### src/rtl/otter_mem_pkg.sv
// Shared types and address-split width helpers for the OTTER memory-side blocks.
// Widths assume 32-bit byte addresses with word-aligned fetches.
package otter_mem_pkg;

   typedef enum logic [1:0] {IDLE, FILL, DONE} icache_state_t;

   function automatic int offset_w(input int words_per_line);
      return $clog2(words_per_line);
   endfunction

   function automatic int index_w(input int lines);
      return $clog2(lines);
   endfunction

   function automatic int tag_w(input int lines, input int words_per_line);
      return 30 - offset_w(words_per_line) - index_w(lines);
   endfunction

endpackage

### src/rtl/icache_array.sv
// Valid/tag/data storage: combinational lookup, synchronous word/tag writes.
// Invalidate-all takes priority over a same-cycle valid set.
module icache_array
   import otter_mem_pkg::*;
#(
   parameter int LINES          = 16,
   parameter int WORDS_PER_LINE = 4
) (
   input  logic                                     clk,
   input  logic                                     rst_n,
   input  logic [index_w(LINES)-1:0]                rd_index,
   input  logic [offset_w(WORDS_PER_LINE)-1:0]      rd_offset,
   input  logic [tag_w(LINES, WORDS_PER_LINE)-1:0]  rd_tag,
   output logic                                     hit,
   output logic [31:0]                              rd_data,
   input  logic [index_w(LINES)-1:0]                wr_index,
   input  logic [offset_w(WORDS_PER_LINE)-1:0]      wr_offset,
   input  logic                                     word_wr,
   input  logic [31:0]                              wr_data,
   input  logic                                     tag_wr,
   input  logic [tag_w(LINES, WORDS_PER_LINE)-1:0]  wr_tag,
   input  logic                                     inval_all
);

   localparam int TW = tag_w(LINES, WORDS_PER_LINE);

   logic [LINES-1:0] valid;
   logic [TW-1:0]    tag_mem  [LINES];
   logic [31:0]      data_mem [LINES][WORDS_PER_LINE];

   assign hit     = valid[rd_index] && (tag_mem[rd_index] == rd_tag);
   assign rd_data = data_mem[rd_index][rd_offset];

   always_ff @(posedge clk) begin
      if (!rst_n) begin
         valid <= '0;
      end else if (inval_all) begin
         valid <= '0;
      end else if (tag_wr) begin
         valid[wr_index] <= 1'b1;
      end
   end

   // Payload storage carries no reset; the valid bits alone qualify it.
   always_ff @(posedge clk) begin
      if (tag_wr) begin
         tag_mem[wr_index] <= wr_tag;
      end
      if (word_wr) begin
         data_mem[wr_index][wr_offset] <= wr_data;
      end
   end

endmodule

### src/rtl/icache_responder.sv
// Direct-mapped read-only I-cache for the OTTER fetch port: hits return same cycle,
// misses hold PC_STALL while a line refill runs word by word against main memory.
module icache_responder
   import otter_mem_pkg::*;
#(
   parameter int LINES          = 16,
   parameter int WORDS_PER_LINE = 4
) (
   input  logic        CLK,
   input  logic        RST_N,
   input  logic        MEM_RDEN1,
   input  logic [31:0] MEM_ADDR1,
   output logic [31:0] MEM_DOUT1,
   output logic        PC_STALL,
   input  logic        INVAL,
   output logic        MM_REQ,
   output logic [31:0] MM_ADDR,
   input  logic        MM_ACK,
   input  logic [31:0] MM_RDATA
);

   localparam int OW = offset_w(WORDS_PER_LINE);
   localparam int IW = index_w(LINES);
   localparam int TW = tag_w(LINES, WORDS_PER_LINE);

   logic [OW-1:0] offset;
   logic [IW-1:0] index;
   logic [TW-1:0] tag;
   logic          unused_addr_bits;

   assign offset           = MEM_ADDR1[OW+1:2];
   assign index            = MEM_ADDR1[OW+2 +: IW];
   assign tag              = MEM_ADDR1[31 -: TW];
   assign unused_addr_bits = ^MEM_ADDR1[1:0];

   icache_state_t state, state_nxt;
   logic [TW-1:0] fill_tag;
   logic [IW-1:0] fill_index;
   logic [OW-1:0] cnt;
   logic          kill;
   logic          hit;
   logic          start;
   logic          word_wr;
   logic          tag_wr;

   always_ff @(posedge CLK) begin
      if (!RST_N) begin
         state      <= IDLE;
         cnt        <= '0;
         kill       <= 1'b0;
         fill_tag   <= '0;
         fill_index <= '0;
      end else begin
         state <= state_nxt;
         if (start) begin
            fill_tag   <= tag;
            fill_index <= index;
            cnt        <= '0;
            kill       <= 1'b0;
         end else if (word_wr) begin
            cnt <= cnt + OW'(1);
         end
         // An invalidate seen mid-refill must keep the in-flight line from becoming valid.
         if (INVAL && state != IDLE) begin
            kill <= 1'b1;
         end
      end
   end

   always_comb begin
      state_nxt = state;
      start     = 1'b0;
      word_wr   = 1'b0;
      tag_wr    = 1'b0;
      MM_REQ    = 1'b0;
      PC_STALL  = 1'b1;
      case (state)
         IDLE: begin
            PC_STALL = MEM_RDEN1 & ~hit;
            if (MEM_RDEN1 && !hit && !INVAL) begin
               start     = 1'b1;
               state_nxt = FILL;
            end
         end
         FILL: begin
            MM_REQ = 1'b1;
            if (MM_ACK) begin
               word_wr = 1'b1;
               if (&cnt) begin
                  state_nxt = DONE;
               end
            end
         end
         DONE: begin
            tag_wr    = ~kill & ~INVAL;
            state_nxt = IDLE;
         end
         default: state_nxt = IDLE;
      endcase
   end

   // {tag,index,cnt,00} is fill_base + 4*cnt since the offset field of fill_base is zero.
   assign MM_ADDR = MM_REQ ? {fill_tag, fill_index, cnt, 2'b00} : 32'h0;

   icache_array #(
      .LINES          (LINES),
      .WORDS_PER_LINE (WORDS_PER_LINE)
   ) u_array (
      .clk       (CLK),
      .rst_n     (RST_N),
      .rd_index  (index),
      .rd_offset (offset),
      .rd_tag    (tag),
      .hit       (hit),
      .rd_data   (MEM_DOUT1),
      .wr_index  (fill_index),
      .wr_offset (cnt),
      .word_wr   (word_wr),
      .wr_data   (MM_RDATA),
      .tag_wr    (tag_wr),
      .wr_tag    (fill_tag),
      .inval_all (INVAL)
   );

endmodule

### config.mk
export PLATFORM = ihp-sg13g2
export DESIGN_NAME = icache_responder
export DESIGN_NICKNAME = d
export VERILOG_FILES = /design/src/rtl/otter_mem_pkg.sv /design/src/rtl/icache_array.sv /design/src/rtl/icache_responder.sv
export SDC_FILE = /design/constraint.sdc
export NUM_CORES = 2
export LEC_CHECK = 0
export ABC_AREA = 1
export BUFFER_PORTS_ARGS = -buffer_cell sg13g2_buf_4
export CAP_MARGIN = 20
export CORE_MARGIN = 20
export CORE_UTILIZATION = 35
export DETAILED_ROUTE_END_ITERATION = 12
export SYNTH_ARGS = -nofsm -noshare
export SYNTH_HDL_FRONTEND = slang
export SYNTH_SLANG_ARGS = --single-unit
### constraint.sdc
create_clock -name CLK -period 1.8 [get_ports CLK]
set_input_delay 0 -clock CLK [delete_from_list [all_inputs] [get_ports CLK]]
set_output_delay 0 -clock CLK [all_outputs]
set_load 0.005 [all_outputs]
==> run summary <==
Unique masters post-synth: 32
Latest clock arrival within the worst-skew pair: 0.45 ns
Post-Syn Area: 219,000 um2
R2R depth: 21
Max rail drop VDD: 31,600 uV
Die Ht: 830 um
RSZ-0062 raised after global routing: true
Final WL: 574 mm
Syn Area/Cell: 16.0 um2
CTS root buf: buf_16
Failing checks: max-fanout violations, negative setup slack
Fin. max-slew vios: 0
CP Capture Type: primary output
Power Density: 483 nW/um2
Buffers on Ports: 130
Leading cell type in the layout, fill and taps excluded: nand2_1
Sequential-to-total area share from yosys stat: 0.556
Die area: 689,000 um2
TritonCTS clock tree: built
Combinational family with the most area after synthesis: compound AO/OA/AOI/OAI gates
Post-synthesis compound-gate area fraction: 0.181
Synthesized flop and latch total: 2,481
TritonCTS buffer count: 384
Worst-path cell chain: nand2b_1 > nand3_1 > nand2_1 > nand2_1 > nand3_1 > nand2_1 > nand2_1 > nand2_1 > nand2_2 > nor2_2 > nand2_2 > nor2_2 > nand2_2 > buf_8 > a21o_1 > buf_4
Max-cap violations: 0
CTS H-tree depth: 6
Yosys Warn Count: 1
Share of post-route cells with drive strength above 1: 0.125
Most used cell along the critical path: nand2_1
Initial core utilization: 0.352
Worst setup margin: -0.0467 ns
Die W: 830 um
Cell leakage power: 23,200 nW
Slowest-stage cell, CP: dfrbpq_1
Core Region: 621,000 um2
Period utilization: 1.03
GRT Residual Overflow: 0
CP max FO: 2
Cell count after synthesis: 13,700
Pre-CTS setup slack: -0.372 ns
Initial antenna violation count: 12
Nets: 18,100
Tapcells inserted: 0
DP Wirelength: 443 mm
Mux cell area share after synthesis: 0.00639
Post-route ant nets: 0
Clock Tree Buf Depth: 4
Worst Hold Class: in -> reg
Crit path depth: 16
Post-route cell area: 277,000 um2
Cell Count, Final, Fillers Out: 18,000
# setup viols final: 7
Vias per cell: 5.97
Fmax: 0.542 GHz
Largest net degree at the start of global routing: 9
Num ports: 135
Post-DP Area: 255,000 um2
CP max stage delay: 0.18 ns
Clk slew on worst S/H paths: 0.02 ns
Dpl cells: 17,500
Critical path arrival: 1.85 ns
Via count of the routed design: 108,000
Pins over their fanout limit: 4
Crit path kind: reg -> out
Initial DRC count: 6,695
Worst EP required: 1.80 ns
First-pass GRT wire length: 822 mm
Status: finished, violations left
Most frequent cells in the layout: 3,477 x nand2_1, 2,895 x o21ai_1, 2,481 x tiehi
Clock sink count: 2,481
Crit path max-delay family: simple AND/OR/NAND/NOR gates
Final min period: 1.85 ns
P&R area growth vs syn: 26.6%
Primary FF master, synth: dfrbpq_1
DR WL/cell: 31.8 um
Remaining DRCs: 0
Post-synthesis simple-gate area fraction: 0.177
XOR/XNOR Fraction of Synth Area: 0.000199
Setup crit start kind: flop
Vias in the first global route: 104,000
Layout Utilization: 0.445
Max-slew headroom: 0.794
Drt first pass iters: 5
Clk_skew: 0.0178 ns
CP bufs+invs: 2
Fin. Hold Viols: 0
Slew @ Worst Pin: 0.517 ns
All-Layer GR Usage: 0.102
FP Rows: 208
Hold depth: 4
Routability cong.: 0.504
## metrics by stage
stage	hold WS [ns]	power, W	TNS, ns
2_1_floorplan	0.175	0.0815	0
3_3_place_gp	0.187	0.0844	-7.82
3_5_place_dp	0.188	0.0845	-9.63
4_1_cts	0.0207	0.133	-3.83
5_1_grt	0.0670	0.136	-6.47
6_report	0.205	0.134	-0.0899
## cell usage after synthesis (11+ instances only)
cell	n	area [um2]
nand2_1	3511	25500
o21ai_1	2895	26300
dfrbpq_1	2481	122000
a21oi_1	1003	9100
buf_2	631	5720
nand3_1	609	5520
inv_1	493	2680
buf_1	492	3570
nand2b_1	342	3100
buf_4	211	3060
nor3_1	182	1650
a221oi_1	172	2500
nor2_1	139	1010
a22oi_1	79	857
mux2_1	77	1400
a21o_1	72	914
nor2b_1	64	581
buf_8	56	1320
nand4_1	28	305
nand3b_1	26	330
buf_16	20	907
nand2_2	20	218
and3_1	16	203
nor2_2	11	120
## routing by layer
layer | up-vias | track usage | share of wire | wire [um]
Metal2 | 50100 | 0.235 | 0.48 | 276000
Metal5 | - | 0.000208 | 0.0012 | 668
Metal1 | 53900 | - | - | -
Metal3 | 3557 | 0.175 | 0.47 | 267000
Metal4 | 40 | 0.00411 | 0.053 | 30400
## where the power goes
part	internal [W]	total [W]	switching, W
Clock	0.0318	0.0492	0.0173
Sequential	0.0764	0.0769	0.000446
Combinational	0.00286	0.00764	0.00478
## cell type report
type / count / area (um2)
sequential: 2481 / 122000
antenna: 8 / 43.5
multi-input combinational: 9262 / 80800
fill: 36600 / 344000
clock inverter: 1 / 7.26
timing repair buffer: 2903 / 35600
tie: 2483 / 18000
inverter: 495 / 2750
clock buffer: 394 / 17900
## flip-flops by register name (all words and copies together) (netlist names)
register / flops
u_array.data_mem: 2048
state: 2
cnt: 2
fill_index: 4
kill: 1
u_array.valid: 16
u_array.tag_mem: 384
fill_tag: 24
## timing repair
item / 4_1_cts / 5_1_grt
setup buffers: 26 / 19
endpoints found under the hold margin: 248 / 0
setup endpoints to repair: 104 / 439
resized for setup: 225 / 259
pin swaps: 78 / 144
hold buffers: 63 / 0
## worst paths after layout
| kind | start | end | slack (ns) |
|---|---|---|---|
| worst max-delay path | u_array.tag_mem[5][16] | PC_STALL | -0.05 |
| worst min-delay path | MM_RDATA[13] | u_array.data_mem[3][45] | 0.21 |
| worst max register to register | u_array.tag_mem[5][16] | fill_tag[8] | -0.02 |
| worst min register to register | u_array.data_mem[2][41] | u_array.data_mem[2][41] | 0.28 |
## cell families after synthesis
family	Yosys count
and+or+nand+nor	4958
AOI/OAI and AO/OA	4224
DFF	2481
buffers and inverters	1905
muxes	77
xor gates and xnor gates	3
other	2
## worst min-delay path, stage by stage
cell and delay, ns:
buf_4 0.06, inv_1 0.26, buf_1 0.18, o21ai_1 0.09
No activity file was read; power rests on OpenSTA's default activity.
